The PDK used here is IHP SG13G2 with a modified .lib file: the timing, capacitance and power values were changed, while the .lef, .gds and wire RC files are unchanged. All results below are for the modified .lib, and differ from what the original PDK gives.

## config.mk

```make
export PLATFORM = ihp-sg13g2
export DESIGN_NAME = mipi_rx_lane_deskew
export DESIGN_NICKNAME = d
export VERILOG_FILES = /design/src/rtl/mipi_rx_lane_deskew.sv
export SDC_FILE = /design/constraint.sdc
export NUM_CORES = 1
export LEC_CHECK = 0
export BUFFER_PORTS_ARGS = -buffer_cell sg13g2_buf_2
export CAP_MARGIN = 10
export CORE_ASPECT_RATIO = 0.5
export CORE_MARGIN = 24
export CORE_UTILIZATION = 62
export DETAILED_ROUTE_END_ITERATION = 12
export GPL_ROUTABILITY_DRIVEN = 0
export GPL_TIMING_DRIVEN = 0
export LIB_FILES = /design/modified/sg13g2_stdcell_typ_1p20V_25C.lib
export PLACE_DENSITY = 0.89
export SYNTH_ARGS = -nofsm -noshare
export SYNTH_HDL_FRONTEND = slang
export SYNTH_SLANG_ARGS = --single-unit
```

## constraint.sdc

```tcl
create_clock -name clk -period 5.9 [get_ports clk]
set_clock_uncertainty 0.1 [all_clocks]
set_input_delay 1.18 -clock clk [delete_from_list [all_inputs] [get_ports clk]]
set_output_delay 1.18 -clock clk [all_outputs]
set_load 0.05 [all_outputs]
```

## src/rtl/mipi_rx_lane_deskew.sv

```systemverilog
// Lane deskew aligner: finds burst start, measures per-lane skew, re-times all enabled lanes.
// Latency: fixed DEPTH cycles from the first-arriving lane to dout/validout.
// Backpressure: none; the receive path cannot stall, so faults are flagged and the burst dropped.
//
// Ports:
//   clk, rst          - rising-edge clock, synchronous active-high reset
//   lane_en           - enabled-lane mask, captured when a burst starts
//   din, validin      - per-lane bytes from the byte aligners (lane i at [i*WIDTH +: WIDTH])
//   dout, validout    - aligned word; disabled lanes and idle cycles read 0
//   locked            - all enabled lanes aligned and streaming
//   skew              - largest lane offset of the current/last locked burst
//   error, err_code   - one-cycle error pulse; code 1=SKEW 2=DROP 3=GAP, held until next error
//   err_cnt           - saturating error count
module mipi_rx_lane_deskew #(
  parameter int LANES = 4,
  parameter int WIDTH = 8,
  parameter int DEPTH = 4,
  localparam int SKW = $clog2(DEPTH)
) (
  input  logic                   clk,
  input  logic                   rst,
  input  logic [LANES-1:0]       lane_en,
  input  logic [LANES*WIDTH-1:0] din,
  input  logic [LANES-1:0]       validin,
  output logic [LANES*WIDTH-1:0] dout,
  output logic                   validout,
  output logic                   locked,
  output logic [SKW-1:0]         skew,
  output logic                   error,
  output logic [1:0]             err_code,
  output logic [7:0]             err_cnt
);

  localparam logic [SKW-1:0] CMAX = SKW'(DEPTH - 1);
  localparam logic [1:0] ERR_SKEW = 2'd1;
  localparam logic [1:0] ERR_DROP = 2'd2;
  localparam logic [1:0] ERR_GAP  = 2'd3;

  typedef enum logic [1:0] {IDLE = 2'd0, ALIGN = 2'd1, LOCKED = 2'd2, RESYNC = 2'd3} state_t;

  state_t state, state_nxt;

  logic [LANES-1:0] en_q;
  logic [LANES-1:0] arr_q;
  logic [SKW-1:0]   off_q [LANES];
  logic [SKW-1:0]   cnt;            // cycles since T0, saturating at DEPTH-1
  logic             from_lock;      // first IDLE cycle after a clean burst end

  // dl[i][j] holds {valid, data} of lane i from j+1 cycles ago.
  logic [WIDTH:0]   dl   [LANES][DEPTH-1];
  logic [WIDTH:0]   taps [LANES][DEPTH];
  logic [SKW-1:0]   tap_sel [LANES];

  logic [LANES-1:0]       dv;
  logic [LANES*WIDTH-1:0] dd;
  logic [LANES-1:0]       new_arr;
  logic all_arr, drop_al, cnt_max, eval, v_all, v_none;
  logic err_set;
  logic [1:0] err_kind;
  logic validout_nxt;
  logic [LANES*WIDTH-1:0] dout_nxt;

  // Tap d gives delay d through the comb path; the output register adds one,
  // so delay d = DEPTH-1-o_i yields DEPTH-o_i in total. A lane arriving in the
  // current ALIGN cycle has no stored offset yet, so it uses cnt directly.
  always_comb begin
    for (int i = 0; i < LANES; i++) begin
      taps[i][0] = {validin[i], din[i*WIDTH +: WIDTH]};
      for (int j = 1; j < DEPTH; j++) begin
        taps[i][j] = dl[i][j-1];
      end
      tap_sel[i] = CMAX - (arr_q[i] ? off_q[i] : cnt);
      {dv[i], dd[i*WIDTH +: WIDTH]} = taps[i][tap_sel[i]];
    end
  end

  assign new_arr = validin & en_q & ~arr_q;
  assign all_arr = ((arr_q | validin) & en_q) == en_q;
  assign drop_al = |(arr_q & en_q & ~validin);
  assign cnt_max = (cnt == CMAX);
  assign v_all   = (dv & en_q) == en_q;
  assign v_none  = (dv & en_q) == '0;
  // The first aligned word is due at T0+DEPTH; when the last lane arrives at
  // offset DEPTH-1 that evaluation happens while still in ALIGN.
  assign eval    = cnt_max && ((state == LOCKED) ||
                               ((state == ALIGN) && all_arr && !drop_al));
  assign locked  = (state == LOCKED);

  always_ff @(posedge clk) begin
    if (rst) state <= IDLE;
    else     state <= state_nxt;
  end

  always_comb begin
    state_nxt = state;
    err_set   = 1'b0;
    err_kind  = ERR_SKEW;
    unique case (state)
      IDLE: begin
        if (from_lock && |(validin & en_q)) begin
          state_nxt = RESYNC;
          err_set   = 1'b1;
          err_kind  = ERR_GAP;
        end else if (|(validin & lane_en)) begin
          state_nxt = ((validin & lane_en) == lane_en) ? LOCKED : ALIGN;
        end
      end
      ALIGN: begin
        // A drop outranks a simultaneous timeout.
        if (drop_al) begin
          state_nxt = RESYNC;
          err_set   = 1'b1;
          err_kind  = ERR_DROP;
        end else if (all_arr) begin
          state_nxt = LOCKED;
        end else if (cnt_max) begin
          state_nxt = RESYNC;
          err_set   = 1'b1;
          err_kind  = ERR_SKEW;
        end
      end
      LOCKED: begin
        if (cnt_max && !v_all) begin
          if (v_none) begin
            state_nxt = IDLE;
          end else begin
            state_nxt = RESYNC;
            err_set   = 1'b1;
            err_kind  = ERR_DROP;
          end
        end
      end
      RESYNC: begin
        if ((validin & en_q) == '0) state_nxt = IDLE;
      end
      default: state_nxt = IDLE;
    endcase
  end

  always_comb begin
    validout_nxt = eval && v_all;
    dout_nxt     = '0;
    for (int i = 0; i < LANES; i++) begin
      if (validout_nxt && en_q[i]) dout_nxt[i*WIDTH +: WIDTH] = dd[i*WIDTH +: WIDTH];
    end
  end

  always_ff @(posedge clk) begin
    if (rst) begin
      en_q      <= '0;
      arr_q     <= '0;
      cnt       <= '0;
      from_lock <= 1'b0;
      validout  <= 1'b0;
      dout      <= '0;
      skew      <= '0;
      error     <= 1'b0;
      err_code  <= 2'd0;
      err_cnt   <= 8'd0;
      for (int i = 0; i < LANES; i++) begin
        off_q[i] <= '0;
        for (int j = 0; j < DEPTH-1; j++) dl[i][j] <= '0;
      end
    end else begin
      for (int i = 0; i < LANES; i++) begin
        dl[i][0] <= {validin[i], din[i*WIDTH +: WIDTH]};
        for (int j = 1; j < DEPTH-1; j++) dl[i][j] <= dl[i][j-1];
      end
      from_lock <= (state == LOCKED) && (state_nxt == IDLE);
      validout  <= validout_nxt;
      dout      <= dout_nxt;
      error     <= err_set;
      if (err_set) begin
        err_code <= err_kind;
        if (err_cnt != 8'hff) err_cnt <= err_cnt + 8'd1;
      end
      case (state)
        IDLE: begin
          if (state_nxt == ALIGN || state_nxt == LOCKED) begin
            en_q  <= lane_en;
            arr_q <= validin & lane_en;
            cnt   <= SKW'(1);
            for (int i = 0; i < LANES; i++) off_q[i] <= '0;
            if (state_nxt == LOCKED) skew <= '0;
          end
        end
        ALIGN: begin
          if (!cnt_max) cnt <= cnt + 1'b1;
          arr_q <= arr_q | new_arr;
          for (int i = 0; i < LANES; i++) begin
            if (new_arr[i]) off_q[i] <= cnt;
          end
          if (state_nxt == LOCKED) skew <= cnt;
        end
        LOCKED: begin
          if (!cnt_max) cnt <= cnt + 1'b1;
        end
        default: ;
      endcase
    end
  end

endmodule

```

## ihp-sg13g2_excerpts/config.mk

```make
# Some lines of ihp-sg13g2/config.mk
# A value set with ?= is a default, which the design's own settings replace.
export DONT_USE_CELLS += \
sg13g2_lgcp_1 \
sg13g2_sighold \
sg13g2_slgcp_1 \
sg13g2_dfrbp_2
export MIN_ROUTING_LAYER    ?= Metal2
export MAX_ROUTING_LAYER    ?= Metal5
```

## ihp-sg13g2_excerpts/tech.lef

```lef
# Some lines of ihp-sg13g2/lef/sg13g2_tech.lef
LAYER Metal1
  TYPE ROUTING ;
  DIRECTION HORIZONTAL ;
  PITCH 0.42 ;
  WIDTH 0.16 ;
END Metal1
LAYER Metal2
  TYPE ROUTING ;
  DIRECTION VERTICAL ;
  PITCH 0.48 ;
  WIDTH 0.20 ;
END Metal2
LAYER Metal3
  TYPE ROUTING ;
  DIRECTION HORIZONTAL ;
  PITCH 0.42 ;
  WIDTH 0.20 ;
END Metal3
LAYER Metal4
  TYPE ROUTING ;
  DIRECTION VERTICAL ;
  PITCH 0.48 ;
  WIDTH 0.20 ;
END Metal4
LAYER Metal5
  TYPE ROUTING ;
  DIRECTION HORIZONTAL ;
  PITCH 0.42 ;
  WIDTH 0.20 ;
END Metal5
# Some lines of ihp-sg13g2/lef/sg13g2_stdcell.lef
SITE CoreSite
  CLASS CORE ;
  SIZE 0.48 BY 3.78 ;
END CoreSite
```

## ihp-sg13g2_excerpts/setRC.tcl

```tcl
# Some lines of ihp-sg13g2/setRC.tcl
# kohm/um and pF/um, for estimates until the routed wires are extracted.
set_layer_rc -layer Metal2 -resistance 2.53519E-03 -capacitance 1.69121E-04
set_layer_rc -layer Metal3 -resistance 1.54329E-03 -capacitance 1.82832E-04
set_layer_rc -layer Metal4 -resistance 6.31424E-04 -capacitance 1.66454E-04
set_layer_rc -layer Metal5 -resistance 6.84051E-04 -capacitance 8.57431E-05
set_wire_rc -signal -resistance 2.07259E-03 -capacitance 1.73072E-04
set_wire_rc -clock -resistance 2.48603E-03 -capacitance 1.44812E-04
```

## ihp-sg13g2_excerpts/modified/cells.lib

```liberty
/* Modified .lib (not the original IHP SG13G2 values) */
/* Excerpt of the modified library that the flow read. It holds, for a selection of cell families,
   the type with the most instances after synthesis of run 1. Some cells of the worst setup path
   after layout of run 1 are included. Some of that path's arcs have their delay table, with only
   the index points near the path's slews and loads. Of an arc's conditions, only those that set its
   delay on the path are kept. The other tables are samples, cut to their first index points. Other
   cells, attributes and tables are omitted. */
/* /design/modified/sg13g2_stdcell_typ_1p20V_25C.lib (modified) */
library (sg13g2_stdcell_typ_1p20V_25C) {
  delay_model : table_lookup;
  capacitive_load_unit (1,pf);
  leakage_power_unit : "1pW";
  time_unit : "1ns";
  voltage_unit : "1V";
  nom_voltage : 1.2;
  power_lut_template (POWER_7x7ds1) {
    variable_1 : input_transition_time;
    variable_2 : total_output_net_capacitance;
  }
  lu_table_template (TIMING_DELAY_7x7ds1) {
    variable_1 : input_net_transition;
    variable_2 : total_output_net_capacitance;
  }
  power_lut_template (passive_POWER_7x1ds1) {
    variable_1 : input_transition_time;
  }
  cell (sg13g2_a21oi_1) {
    area : 9.072;
    cell_leakage_power : 81.2787;
    pin (Y) {
      direction : "output";
      function : "!((A1*A2)+B1)";
    }
    pin (A1) {
      direction : "input";
      capacitance : 0.00253169;
      rise_capacitance : 0.00250817;
      fall_capacitance : 0.00255521;
    }
    pin (A2) {
      direction : "input";
      capacitance : 0.00256157;
      rise_capacitance : 0.00260049;
      fall_capacitance : 0.00252265;
    }
    pin (B1) {
      direction : "input";
      capacitance : 0.00241776;
      rise_capacitance : 0.00247699;
      fall_capacitance : 0.00235854;
    }
  }
  cell (sg13g2_a221oi_1) {
    area : 14.5152;
    pin (Y) {
      direction : "output";
      function : "!((A1*A2)+(B1*B2)+C1)";
      timing () {
        related_pin : "C1";
        timing_sense : negative_unate;
        timing_type : combinational;
        when : "(!A1 * !A2 * B1 * !B2)";
        cell_rise (TIMING_DELAY_7x7ds1) {
          index_1 ("0.174, 0.3294");
          index_2 ("0.001, 0.0234");
          values ( \
            "0.148637, 0.397456", \
            "0.186589, 0.481096" \
          );
        }
      }
    }
    pin (A1) {
      direction : "input";
      capacitance : 0.0024919;
      rise_capacitance : 0.00247065;
      fall_capacitance : 0.00251315;
    }
    pin (A2) {
      direction : "input";
      capacitance : 0.00252207;
      rise_capacitance : 0.00256264;
      fall_capacitance : 0.00248152;
    }
    pin (B1) {
      direction : "input";
      capacitance : 0.00245661;
      rise_capacitance : 0.00244962;
      fall_capacitance : 0.00246359;
    }
    pin (B2) {
      direction : "input";
      capacitance : 0.0025373;
      rise_capacitance : 0.00259161;
      fall_capacitance : 0.00248299;
    }
    pin (C1) {
      direction : "input";
      capacitance : 0.00239896;
      rise_capacitance : 0.00246403;
      fall_capacitance : 0.00233388;
    }
  }
  cell (sg13g2_and2_1) {
    area : 9.072;
    cell_leakage_power : 90.8226;
    pin (X) {
      direction : "output";
      function : "(A*B)";
      timing () {
        related_pin : "A";
        timing_sense : positive_unate;
        timing_type : combinational;
        cell_rise (TIMING_DELAY_7x7ds1) {
          index_1 ("0.0186, 0.0966, 0.174");
          index_2 ("0.001, 0.0234, 0.039");
          values ( \
            "0.0590048, 0.120223, 0.159119", \
            "0.0876536, 0.149738, 0.188566", \
            "0.106454, 0.169274, 0.208303" \
          );
        }
      }
    }
    pin (A) {
      direction : "input";
      capacitance : 0.00188149;
      rise_capacitance : 0.00188283;
      fall_capacitance : 0.00188015;
    }
    pin (B) {
      direction : "input";
      capacitance : 0.00187673;
      rise_capacitance : 0.00191623;
      fall_capacitance : 0.00183723;
    }
  }
  cell (sg13g2_buf_1) {
    area : 7.2576;
    cell_leakage_power : 58.468;
    pin (X) {
      direction : "output";
      function : "A";
      timing () {
        related_pin : "A";
        timing_sense : positive_unate;
        timing_type : combinational;
        cell_fall (TIMING_DELAY_7x7ds1) {
          index_1 ("0.0186, 0.0966");
          index_2 ("0.0234, 0.039");
          values ( \
            "0.147811, 0.1956", \
            "0.194726, 0.242606" \
          );
        }
      }
    }
    pin (A) {
      direction : "input";
      capacitance : 0.00205968;
      rise_capacitance : 0.00208638;
      fall_capacitance : 0.00203299;
    }
  }
  cell (sg13g2_buf_8) {
    area : 23.5872;
    pin (X) {
      direction : "output";
      function : "A";
      timing () {
        related_pin : "A";
        timing_sense : positive_unate;
        timing_type : combinational;
        cell_rise (TIMING_DELAY_7x7ds1) {
          index_1 ("0.0186, 0.0966, 0.174");
          index_2 ("0.001, 0.1872, 0.312");
          values ( \
            "0.0765424, 0.176334, 0.236432", \
            "0.12834, 0.229742, 0.289636", \
            "0.162038, 0.266131, 0.325896" \
          );
        }
      }
    }
    pin (A) {
      direction : "input";
      capacitance : 0.00779486;
      rise_capacitance : 0.00792505;
      fall_capacitance : 0.00766468;
    }
  }
  cell (sg13g2_dfrbpq_1) {
    area : 48.9888;
    cell_leakage_power : 408.413;
    pin (Q) {
      direction : "output";
      function : "IQ";
      timing () {
        related_pin : "CLK";
        timing_sense : non_unate;
        timing_type : rising_edge;
        cell_rise (TIMING_DELAY_7x7ds1) {
          index_1 ("0.0186, 0.0966, 0.174");
          index_2 ("0.001, 0.0234");
          values ( \
            "0.148496, 0.210478", \
            "0.184189, 0.246717", \
            "0.208574, 0.270987" \
          );
        }
      }
    }
    pin (CLK) {
      direction : "input";
      capacitance : 0.00268659;
      rise_capacitance : 0.00288027;
      fall_capacitance : 0.00246063;
      internal_power () {
        rise_power (passive_POWER_7x1ds1) {
          index_1 ("0.0186, 0.0966");
          values ( \
            "0.00618621, 0.00596988" \
          );
        }
      }
    }
    pin (D) {
      direction : "input";
      capacitance : 0.00137703;
      rise_capacitance : 0.00136724;
      fall_capacitance : 0.00138683;
    }
    pin (RESET_B) {
      direction : "input";
      capacitance : 0.00493406;
      rise_capacitance : 0.00494369;
      fall_capacitance : 0.00492603;
    }
    ff (IQ,IQN) {
      clear : "RESET_B'";
      clocked_on : "CLK";
      next_state : "D";
    }
  }
  cell (sg13g2_inv_1) {
    area : 5.4432;
    cell_leakage_power : 55.4428;
    pin (Y) {
      direction : "output";
      function : "!(A)";
      timing () {
        related_pin : "A";
        timing_sense : negative_unate;
        timing_type : combinational;
        cell_rise (TIMING_DELAY_7x7ds1) {
          index_1 ("0.0186, 0.0966, 0.174");
          index_2 ("0.001, 0.0234, 0.039");
          values ( \
            "0.0215929, 0.0891417, 0.134544", \
            "0.0418251, 0.133748, 0.180959", \
            "0.0519323, 0.169082, 0.221799" \
          );
        }
      }
    }
    pin (A) {
      direction : "input";
      capacitance : 0.00301082;
      rise_capacitance : 0.00306516;
      fall_capacitance : 0.0029565;
    }
  }
  cell (sg13g2_mux4_1) {
    area : 38.1024;
    cell_leakage_power : 334.782;
    pin (X) {
      direction : "output";
      function : "(A0*(!S0*!S1))+(A1*(S0*!S1))+(A2*(!S0*S1))+(A3*(S0*S1))";
      timing () {
        related_pin : "A0";
        timing_sense : positive_unate;
        timing_type : combinational;
        cell_rise (TIMING_DELAY_7x7ds1) {
          index_1 ("0.0186, 0.0966");
          index_2 ("0.001, 0.0234");
          values ( \
            "0.112744, 0.178084", \
            "0.139766, 0.205216" \
          );
        }
      }
      internal_power () {
        related_pin : "S1";
        rise_power (POWER_7x7ds1) {
          index_1 ("0.0186, 0.0966");
          index_2 ("0.001, 0.0234");
          values ( \
            "0.00691592, 0.00719417", \
            "0.00718878, 0.00752581" \
          );
        }
      }
    }
    pin (A0) {
      direction : "input";
      capacitance : 0.00258763;
      rise_capacitance : 0.00262807;
      fall_capacitance : 0.0025472;
    }
    pin (A1) {
      direction : "input";
      capacitance : 0.00256656;
      rise_capacitance : 0.00260451;
      fall_capacitance : 0.00252861;
    }
    pin (A2) {
      direction : "input";
      capacitance : 0.00258638;
      rise_capacitance : 0.0026252;
      fall_capacitance : 0.00254755;
    }
    pin (A3) {
      direction : "input";
      capacitance : 0.00264381;
      rise_capacitance : 0.00268155;
      fall_capacitance : 0.00260606;
    }
    pin (S0) {
      direction : "input";
      capacitance : 0.00767137;
      rise_capacitance : 0.00914251;
      fall_capacitance : 0.00620022;
    }
    pin (S1) {
      direction : "input";
      capacitance : 0.00466679;
      rise_capacitance : 0.00471817;
      fall_capacitance : 0.0046154;
    }
  }
  cell (sg13g2_nand2_1) {
    area : 7.2576;
    cell_leakage_power : 55.247;
    pin (Y) {
      direction : "output";
      function : "!(A*B)";
    }
    pin (A) {
      direction : "input";
      capacitance : 0.00253962;
      rise_capacitance : 0.00257632;
      fall_capacitance : 0.00250291;
    }
    pin (B) {
      direction : "input";
      capacitance : 0.00262075;
      rise_capacitance : 0.00272451;
      fall_capacitance : 0.00251698;
    }
  }
  cell (sg13g2_nand4_1) {
    area : 10.8864;
    pin (Y) {
      direction : "output";
      function : "!(A*B*C*D)";
      timing () {
        related_pin : "B";
        timing_sense : negative_unate;
        timing_type : combinational;
        cell_fall (TIMING_DELAY_7x7ds1) {
          index_1 ("0.0186, 0.0966");
          index_2 ("0.001, 0.0234");
          values ( \
            "0.0626764, 0.219294", \
            "0.085452, 0.247478" \
          );
        }
      }
    }
    pin (A) {
      direction : "input";
      capacitance : 0.00252651;
      rise_capacitance : 0.00255417;
      fall_capacitance : 0.00249883;
    }
    pin (B) {
      direction : "input";
      capacitance : 0.0026491;
      rise_capacitance : 0.00273414;
      fall_capacitance : 0.00256405;
    }
    pin (C) {
      direction : "input";
      capacitance : 0.00266558;
      rise_capacitance : 0.00276181;
      fall_capacitance : 0.00256935;
    }
    pin (D) {
      direction : "input";
      capacitance : 0.00263942;
      rise_capacitance : 0.00274672;
      fall_capacitance : 0.00253213;
    }
  }
  cell (sg13g2_nor2b_1) {
    area : 9.072;
    cell_leakage_power : 100.299;
    pin (Y) {
      direction : "output";
      function : "!(A+!B_N)";
      timing () {
        related_pin : "A";
        timing_sense : negative_unate;
        timing_type : combinational;
        cell_rise (TIMING_DELAY_7x7ds1) {
          index_1 ("0.0186, 0.0966");
          index_2 ("0.001, 0.0234, 0.039");
          values ( \
            "0.0324962, 0.154641, 0.237596", \
            "0.0535938, 0.187091, 0.270152" \
          );
        }
      }
      internal_power () {
        related_pin : "B_N";
        rise_power (POWER_7x7ds1) {
          index_1 ("0.0186, 0.0966, 0.174");
          index_2 ("0.001, 0.0234");
          values ( \
            "0.00445316, 0.00462386", \
            "0.00435147, 0.00456998", \
            "0.00431744, 0.00451813" \
          );
        }
      }
    }
    pin (A) {
      direction : "input";
      capacitance : 0.00242649;
      rise_capacitance : 0.00248783;
      fall_capacitance : 0.00236515;
    }
    pin (B_N) {
      direction : "input";
      capacitance : 0.00188072;
      rise_capacitance : 0.00190579;
      fall_capacitance : 0.00185566;
    }
  }
  cell (sg13g2_o21ai_1) {
    area : 9.072;
    cell_leakage_power : 89.9144;
    pin (Y) {
      direction : "output";
      function : "!((A1+A2)*B1)";
      timing () {
        related_pin : "A2";
        timing_sense : negative_unate;
        timing_type : combinational;
        cell_rise (TIMING_DELAY_7x7ds1) {
          index_1 ("0.0186, 0.0966");
          index_2 ("0.001, 0.0234, 0.039");
          values ( \
            "0.068426, 0.253146, 0.378771", \
            "0.10284, 0.294831, 0.420868" \
          );
        }
      }
    }
    pin (A1) {
      direction : "input";
      capacitance : 0.00333783;
      rise_capacitance : 0.00342954;
      fall_capacitance : 0.00324613;
    }
    pin (A2) {
      direction : "input";
      capacitance : 0.00330719;
      rise_capacitance : 0.00349226;
      fall_capacitance : 0.00312212;
    }
    pin (B1) {
      direction : "input";
      capacitance : 0.00317753;
      rise_capacitance : 0.00326662;
      fall_capacitance : 0.00308844;
    }
  }
  cell (sg13g2_or2_1) {
    area : 9.072;
    cell_leakage_power : 68.937;
    pin (X) {
      direction : "output";
      function : "(A+B)";
      timing () {
        related_pin : "A";
        timing_sense : positive_unate;
        timing_type : combinational;
        cell_rise (TIMING_DELAY_7x7ds1) {
          index_1 ("0.0186, 0.0966, 0.174");
          index_2 ("0.001, 0.0234");
          values ( \
            "0.0462207, 0.10032", \
            "0.0766949, 0.131223", \
            "0.0963475, 0.151588" \
          );
        }
      }
    }
    pin (A) {
      direction : "input";
      capacitance : 0.0017775;
      rise_capacitance : 0.0017707;
      fall_capacitance : 0.0017843;
    }
    pin (B) {
      direction : "input";
      capacitance : 0.00165393;
      rise_capacitance : 0.00169125;
      fall_capacitance : 0.00161659;
    }
  }
  cell (sg13g2_tiehi) {
    area : 7.2576;
    cell_leakage_power : 44.7109;
    pin (L_HI) {
      direction : "output";
      function : "1";
    }
  }
  cell (sg13g2_xnor2_1) {
    area : 14.5152;
    cell_leakage_power : 112.965;
    pin (Y) {
      direction : "output";
      function : "!(A^B)";
      timing () {
        related_pin : "A";
        timing_sense : positive_unate;
        timing_type : combinational;
        when : "B";
        cell_fall (TIMING_DELAY_7x7ds1) {
          index_1 ("0.0966, 0.174, 0.3294");
          index_2 ("0.001, 0.0234, 0.039");
          values ( \
            "0.108869, 0.207768, 0.273482", \
            "0.132777, 0.232164, 0.297807", \
            "0.167116, 0.267609, 0.333345" \
          );
        }
      }
    }
    pin (A) {
      direction : "input";
      capacitance : 0.00410391;
      rise_capacitance : 0.00412814;
      fall_capacitance : 0.00407968;
    }
    pin (B) {
      direction : "input";
      capacitance : 0.00371447;
      rise_capacitance : 0.00373002;
      fall_capacitance : 0.00369892;
    }
  }
}
```

(results with the modified .lib)
# Cells and area after synthesis of run 1, for the excerpt's cell types
[synth_cell_usage]
columns = ["lib_cell", "n", "area_um2"]
rows = [
  ["dfrbpq_1", 175, 8573.0],
  ["nor2b_1", 157, 1424.3],
  ["nand2_1", 50, 362.9],
  ["mux4_1", 32, 1219.3],
  ["a21oi_1", 29, 263.1],
  ["o21ai_1", 28, 254.0],
  ["buf_1", 28, 203.2],
  ["inv_1", 19, 103.4],
  ["and2_1", 10, 90.7],
  ["buf_8", 9, 212.3],
  ["nand4_1", 8, 87.1],
  ["a221oi_1", 4, 58.1],
  ["or2_1", 4, 36.3],
  ["xnor2_1", 1, 14.5],
  ["tiehi", 1, 7.3],
  ["types not in the excerpt (18)", 119, 1296.8],
  ["all cells", 674, 14206.2],
]

# Worst setup path after layout of run 1, arc by arc
# Extracted parasitics: loads include the wires, and delays are computed at the effective capacitance, not at the whole load.
[layout_path_start]
kind = "in2reg"
input_arrival_ns = 1.1800
[layout_path_arcs]
columns = ["lib_cell", "pins", "edge_in_out", "wire_delay_in_ns", "input_transition_ns", "load_cap_pF", "cell_delay_ns"]
rows = [
  ["buf_4", "A->X", "rise->rise", 0.0002, 0.0005, 0.0144, 0.0986],
  ["buf_1", "A->X", "rise->rise", 0.0002, 0.0416, 0.0378, 0.2261],
  ["nand3b_1", "A_N->Y", "rise->rise", 0.0010, 0.2181, 0.0064, 0.1179],
  ["nand4_1", "B->Y", "rise->fall", 0.0000, 0.0638, 0.0168, 0.1880],
  ["a221oi_1", "C1->Y", "fall->rise", 0.0002, 0.1870, 0.0104, 0.2582],
  ["o21ai_1", "A2->Y", "rise->fall", 0.0001, 0.2686, 0.0167, 0.2149],
  ["xnor2_1", "A->Y", "fall->fall", 0.0002, 0.1622, 0.0083, 0.1616],
  ["buf_8", "A->X", "fall->fall", 0.0000, 0.0908, 0.0084, 0.1371],
  ["buf_1", "A->X", "fall->fall", 0.0001, 0.0293, 0.0373, 0.1966],
  ["a21oi_2", "A2->Y", "fall->rise", 0.0004, 0.1651, 0.0216, 0.2184],
  ["buf_8", "A->X", "rise->rise", 0.0001, 0.1651, 0.0202, 0.1689],
  ["buf_1", "A->X", "rise->rise", 0.0001, 0.0415, 0.0552, 0.2928],
  ["nand2_2", "B->Y", "rise->fall", 0.0006, 0.3137, 0.0074, 0.0954],
  ["o21ai_1", "A2->Y", "fall->rise", 0.0001, 0.0589, 0.0070, 0.1362],
]
[layout_path_end]
arrival_time_ns = 3.6943
t_required_ns = 6.1742
setup_slack_ns = 2.4799

(results with the modified .lib)
==> flow_metrics.py, run 1 <==
metrics = {
    "outcome": {
        "status": "complete, but fails checks",
        "violations": "fanout limit",
    },
    "grt": {
        "grt-ovfl-total": 0,
        "grt_max_degree": 17,
        "grt_pass1_wl_um": 44400,
        "antenna_found_initial": 0,
        "first_global_vias": 5984,
        "track_usage_pct": 9.47,
    },
    "setup_path": {
        "reg2reg_from": "arr_q[0]$_SDFFE_PP0P_",
        "worstPathRequired_ps": 6170,
        "arrival_ps": 3690,
        "startpoint_type": "input pin",
        "cp-end-kind": "flop",
        "critical_path_class": "in2reg",
        "cp-endpoint": "off_q[0][0]$_SDFFCE_PN0P_",
        "crit_fanout": 8,
        "r2r_slack_ps": 2850,
        "r2r_end": "dout[6]$_SDFF_PP0_",
        "reg2reg_depth": 12,
        "crit_start": "validin[0]",
    },
    "sta": {
        "period_share_pct": 58.0,
        "drv_fanout": 1,
        "fmaxAchievable_ghz": 0.292,
        "report.final.hold_viol_count": 0,
        "rsz0062_at_grt": "no",
        "layout_min_cycle_time_ps": 3420,
        "setup_violations": 0,
        "slew_headroom_pct": 77.9,
        "worst_pin_slew_ps": 553,
        "setup_tns_ps": 0,
        "final_max_slew_viol_count": 0,
    },
    "floorplan": {
        "nWellTaps": 0,
        "die_h_um": 155,
        "start_util_pct": 65.2,
        "io_pins": 89,
        "row_count": 27,
        "core_um2": 21800,
        "chipWidth_um": 262,
        "dieArea_um2": 40600,
    },
    "clock_tree": {
        "clock-sinks": 175,
        "cts_setup_buffers": 0,
        "cts_tree": "done",
        "post_cts_resized": 0,
        "clkLatencyLatePin_ps": 520,
        "root_buffer": "buf_8",
        "clk_pin_slew_worst_paths_ps": 40,
        "cts_buffer_depth": 3,
        "h-tree-depth": 5,
        "cts_inserted_buffers": 49,
        "cts-hold-fix-buffers": 0,
    },
    "flow_run": {
        "drv_cap": 0,
    },
    "worst_hold_path": {
        "hold_start": "dl[0][15]$_SDFF_PP0_",
        "hold_path.class": "reg2reg",
    },
    "synthesis": {
        "syn_avg_cell_area_um2": 21.1,
        "ys_seq_area_share_pct": 60.3,
        "synth_top_area_share_pct": 60.3,
        "synthesis.instances": 674,
        "synth_area_leaders": "dfrbpq_1 60%, nor2b_1 10%, mux4_1 8.6%, nand2_1 2.6%, a21oi_1 1.9%",
        "ys.flop_type": "dfrbpq_1",
        "synth-simple-area-share_pct": 19.4,
        "synth_compound_area_share_pct": 5.22,
        "synth.mux.area_fraction_pct": 9.73,
        "ys_seq_elements": 175,
        "yosysUniqueCellTypes": 33,
        "synth-xor-area-share_pct": 0.102,
        "synth_most_common_cell": "dfrbpq_1",
        "yosysTopAreaCell": "dfrbpq_1",
        "yosysWarnings": 1,
        "synth_commonest_cells": "175 x dfrbpq_1, 157 x nor2b_1, 50 x nand2_1",
        "syn_area_um2": 14200,
        "synth_comb_area_leader": "simple AND/OR/NAND/NOR gates",
    },
    "final_layout": {
        "post-route-util_pct": 82.8,
        "antenna_cells": 0,
        "fillers": 693,
        "drive_gt1_share_pct": 16.5,
        "nets": 1057,
        "syn_to_final_growth_pct": 27.0,
    },
    "placement": {
        "hpwl_um": 20300,
        "port_buffers": 83,
    },
    "power": {
        "power_leakage_nw": 279,
        "power_density_nw_per_um2": 151,
        "ir_drop_uv": 5810,
        "finalPower_mw": 2.73,
    },
    "detailed_routing": {
        "via_count": 6018,
        "dr.pass1.iters": 5,
        "routed_wl_um": 28600,
        "ant_nets": 0,
        "avgRoutedWirePerCell_um": 27.9,
        "viasPerCell": 5.85,
        "post-route-drc-count": 0,
        "drt_iter0_drc": 500,
    },
}
## state kept, by name, summed over array words and instances (netlist names)
name	cells
err_cnt	8
en_q	4
err_code	2
state	2
validout	1
dl	108
off_q	8
dout	32
arr_q	4
error	1
cnt	2
from_lock	1
skew	2
## power by group
part | internal [mW] | switching, mW
Clock | 0.789 | 0.379
Combinational | 0.325 | 0.283
Sequential | 0.933 | 0.0179
## cells in the final DEF (no fill, tap or decap), drive strengths merged
master and n:
and3 1, mux4 32, a21oi 30, nand2 59, nand3 17, xnor2 1, nor2 21, dfrbpq 175
or4 1, nand3b 5, nor2b 158, nor4 6, and2 10, tiehi 175, a22oi 14, buf 218
nor3 8, o21ai 28, or2 4, and4 2, a221oi 4, mux2 9, nand4 8, nand2b 7
inv 35
## layer usage
metal / GRT usage (%) / routed length [µm] / vias up
Metal5: 0 / 149 / -
Metal4: 0.260 / 1500 / 21
Metal3: 13.6 / 11300 / 290
Metal2: 25.5 / 15700 / 2738
Metal1: - / - / 2969
## metrics by stage
| step | worst slack (ps) | hold WS, ps | std cells | area [µm²] |
|---|---|---|---|---|
| 2_1_floorplan | 3150 | 139 | 848 | 15500 |
| 3_3_place_gp | 2850 | 141 | 931 | 16200 |
| 3_5_place_dp | 2080 | 146 | 964 | 16500 |
| 4_1_cts | 2550 | 157 | 1028 | 18000 |
| 5_1_grt | 2260 | 151 | 1028 | 18000 |
| 6_report | 2480 | 155 | 1028 | 18000 |
## worst min path at each step
| stage | end | slack, ps | depth (start not counted) |
|---|---|---|---|
| 6_report | dl[0][6]$_SDFF_PP0_ | 160 | 1 |
| 5_1_grt | dl[1][5]$_SDFF_PP0_ | 150 | 1 |
| 4_1_cts | dl[2][14]$_SDFF_PP0_ | 160 | 1 |
| 3_5_place_dp | dl[2][14]$_SDFF_PP0_ | 150 | 1 |
| 3_3_place_gp | dl[0][6]$_SDFF_PP0_ | 140 | 1 |
| 2_1_floorplan | dl[2][0]$_SDFF_PP0_ | 140 | 1 |
## area by class of cell
class                           instances  area [µm²]  share of cell area, %
Sequential cell                       175        8570                   47.5
Inverter                               20         111                  0.613
Buffer                                 53         626                   3.47
Tie cell                              175        1270                   7.04
Timing Repair Buffer                  116         992                   5.50
Clock buffer                           49        1500                   8.33
Clock inverter                         15        81.6                  0.452
Multi-Input combinational cell        425        4890                   27.1
## cell families (layout without fill, tap and decap cells)
family / count (synthesis) / in the layout
AND/OR/NAND/NOR: 307 / 307
XOR/XNOR: 1 / 1
multiplexers: 41 / 41
other: 1 / 175
flip-flops: 175 / 175
buffers and inverters: 73 / 253
AO/OA/AOI/OAI: 76 / 76
## critical path, cell delays in order
cell and delay [ps]:
buf_4 100, buf_1 230, nand3b_1 120, nand4_1 190
a221oi_1 260, o21ai_1 210, xnor2_1 160, buf_8 140
buf_1 200, a21oi_2 220, buf_8 170, buf_1 290
nand2_2 100, o21ai_1 140
No activity file was read; power rests on OpenSTA's default activity.
==> inputs of run 2 (changes only) <==
- CORE_UTILIZATION: 62 -> 52
- PLACE_DENSITY: 0.89 -> 0.79
- clock period: 5.9 -> 2.8 ns (I/O delays scaled with it)
(results with the modified .lib)
==> run 2 against run 1 <==
The flow still finishes with violations (fanout limit). Critical path depth unchanged. Register-to-register slack lost 2700 ps. First-iteration DRC count decreased by 28%. Cell area grew 0.39%. Combinational power is 110% higher. Largest cell class unchanged. Highest routed layer unchanged.
==> flow_metrics.py, run 2 (synthesis results as in run 1) <==
metrics = {
    "clock_tree": {
        "clock-sinks": 175,
        "cts_buffer_depth": 3,
        "cts_inserted_buffers": 49,
        "cts_tree": "done",
        "h-tree-depth": 5,
        "root_buffer": "buf_8",
        "clk_pin_slew_worst_paths_ps": 40,
        "clkLatencyLatePin_ps": 510,
    },
    "floorplan": {
        "nWellTaps": 0,
        "die_h_um": 165,
        "io_pins": 89,
        "row_count": 30,
        "start_util_pct": 53.7,
        "dieArea_um2": 46500,
        "chipWidth_um": 282,
        "core_um2": 26500,
    },
    "setup_path": {
        "cpMostUsedCell": "buf_8",
        "timing.critical_path.buf_inv": 6,
        "critical_path_class": "reg2reg",
        "critical-path-top-delay-family": "buffers and inverters",
        "cp-end-kind": "flop",
        "crit_fanout": 8,
        "arrival_ps": 2920,
        "cp_slowest_cell": "a221oi_1",
        "max_stage_delay_ps": 250,
        "worstPathRequired_ps": 3080,
        "startpoint_type": "flop",
        "path_cells": "buf_8 > buf_1 > nand3b_1 > nand4_1 > a221oi_1 > o21ai_1 > xnor2_1 > buf_8 > buf_1 > a21oi_2 > buf_8 > buf_4 > nand2_2 > o21ai_1",
    },
    "grt": {
        "grt_pass1_wl_um": 41500,
        "track_usage_pct": 7.66,
        "antenna_found_initial": 0,
        "grt_max_degree": 17,
        "grt-ovfl-total": 0,
        "first_global_vias": 5835,
    },
    "final_layout": {
        "nets": 1062,
        "regMostFlops": "dl",
        "largest_register_ffs": 108,
        "top_regs": "dl: 108 flops, dout: 32 flops",
        "drive_gt1_share_pct": 17.2,
        "final_cell_mix": "175 x dfrbpq_1, 175 x tiehi, 157 x nor2b_1",
        "syn_to_final_growth_pct": 27.5,
        "antenna_cells": 0,
    },
    "worst_hold_path": {
        "hold_path.class": "in2reg",
    },
    "detailed_routing": {
        "avgRoutedWirePerCell_um": 25.7,
        "viasPerCell": 5.42,
        "ant_nets": 0,
        "dr.pass1.iters": 5,
        "drt_iter0_drc": 362,
        "routed_wl_um": 26500,
        "post-route-drc-count": 0,
        "via_count": 5597,
    },
    "power": {
        "ir_drop_uv": 5690,
        "finalPower_mw": 5.73,
        "power_density_nw_per_um2": 316,
        "power_leakage_nw": 481,
    },
    "sta": {
        "fmaxAchievable_ghz": 0.379,
        "report.final.hold_viol_count": 0,
        "layout_min_cycle_time_ps": 2640,
        "worst_pin_slew_ps": 580,
        "hold_ws_ps": 124,
        "slew_headroom_pct": 76.9,
        "final_max_slew_viol_count": 0,
        "setup_violations": 0,
        "drv_fanout": 1,
        "period_share_pct": 94.3,
    },
    "flow_run": {
        "drv_cap": 0,
    },
    "outcome": {
        "violations": "fanout limit",
        "status": "complete, but fails checks",
    },
    "placement": {
        "port_buffers": 83,
        "hpwl_um": 19800,
    },
}
[run 2: cell count changes in the layout (fill, tap and decap cells not counted), sizes merged]
| cell | before | now |
|---|---|---|
| buf | 218 | 223 |
[run 2: area by class of cell]
cell class	count	area [µm²]
buffer	53	626
inverter	20	111
sequential	175	8570
tie	175	1270
fill	1191	8340
clock inverter	15	81.6
multi-input combinational	425	4890
clock buffer	49	1500
timing repair buffer	121	1060
[run 2: final timing paths]
| check | cells past startpoint | slack (ps) | startpoint | end |
|---|---|---|---|---|
| worst max-delay path | 14 | 160 | arr_q[1]$_SDFFE_PP0P_ | off_q[0][0]$_SDFFCE_PN0P_ |
| worst min-delay path | 2 | 120 | din[17] | dl[2][19]$_SDFF_PP0_ |
| worst max register to register | 14 | 160 | arr_q[1]$_SDFFE_PP0P_ | off_q[0][0]$_SDFFCE_PN0P_ |
| worst min register to register | 1 | 150 | dl[1][16]$_SDFF_PP0_ | dl[1][7]$_SDFF_PP0_ |
[run 2: routing by layer]
layer	wire length (µm)	track usage (%)
Metal2	14800	20.6
Metal3	10700	11.2
Metal4	1020	0.0383
Metal5	7	0
[run 2: timing repair]
action | CTS | global route
setup buffers | 1 | 4
resized for setup | 2 | 5
setup endpoints to repair | 38 | 49
hold buffers | 0 | 0
pin swaps | 1 | 3
[run 2: metrics by stage]
step / setup TNS (ps) / setup WS, ps / instance area, µm² / util (%) / cells
finish: 0 / 159 / 18100 / 68.5 / 1033
global route: -19.0 / -15.0 / 18100 / 68.5 / 1033
CTS: 0 / 47.6 / 18100 / 68.3 / 1029
detailed placement: -6560 / -361 / 16500 / 62.2 / 964
global placement: 0 / 328 / 16200 / 61.3 / 931
floorplan: 0 / 667 / 15500 / - / 848
[run 2: where the power goes]
| group | total [mW] | switching (mW) | internal (mW) |
|---|---|---|---|
| Sequential | 2.00 | 0.0355 | 1.97 |
| Clock | 2.45 | 0.784 | 1.66 |
| Combinational | 1.28 | 0.577 | 0.701 |
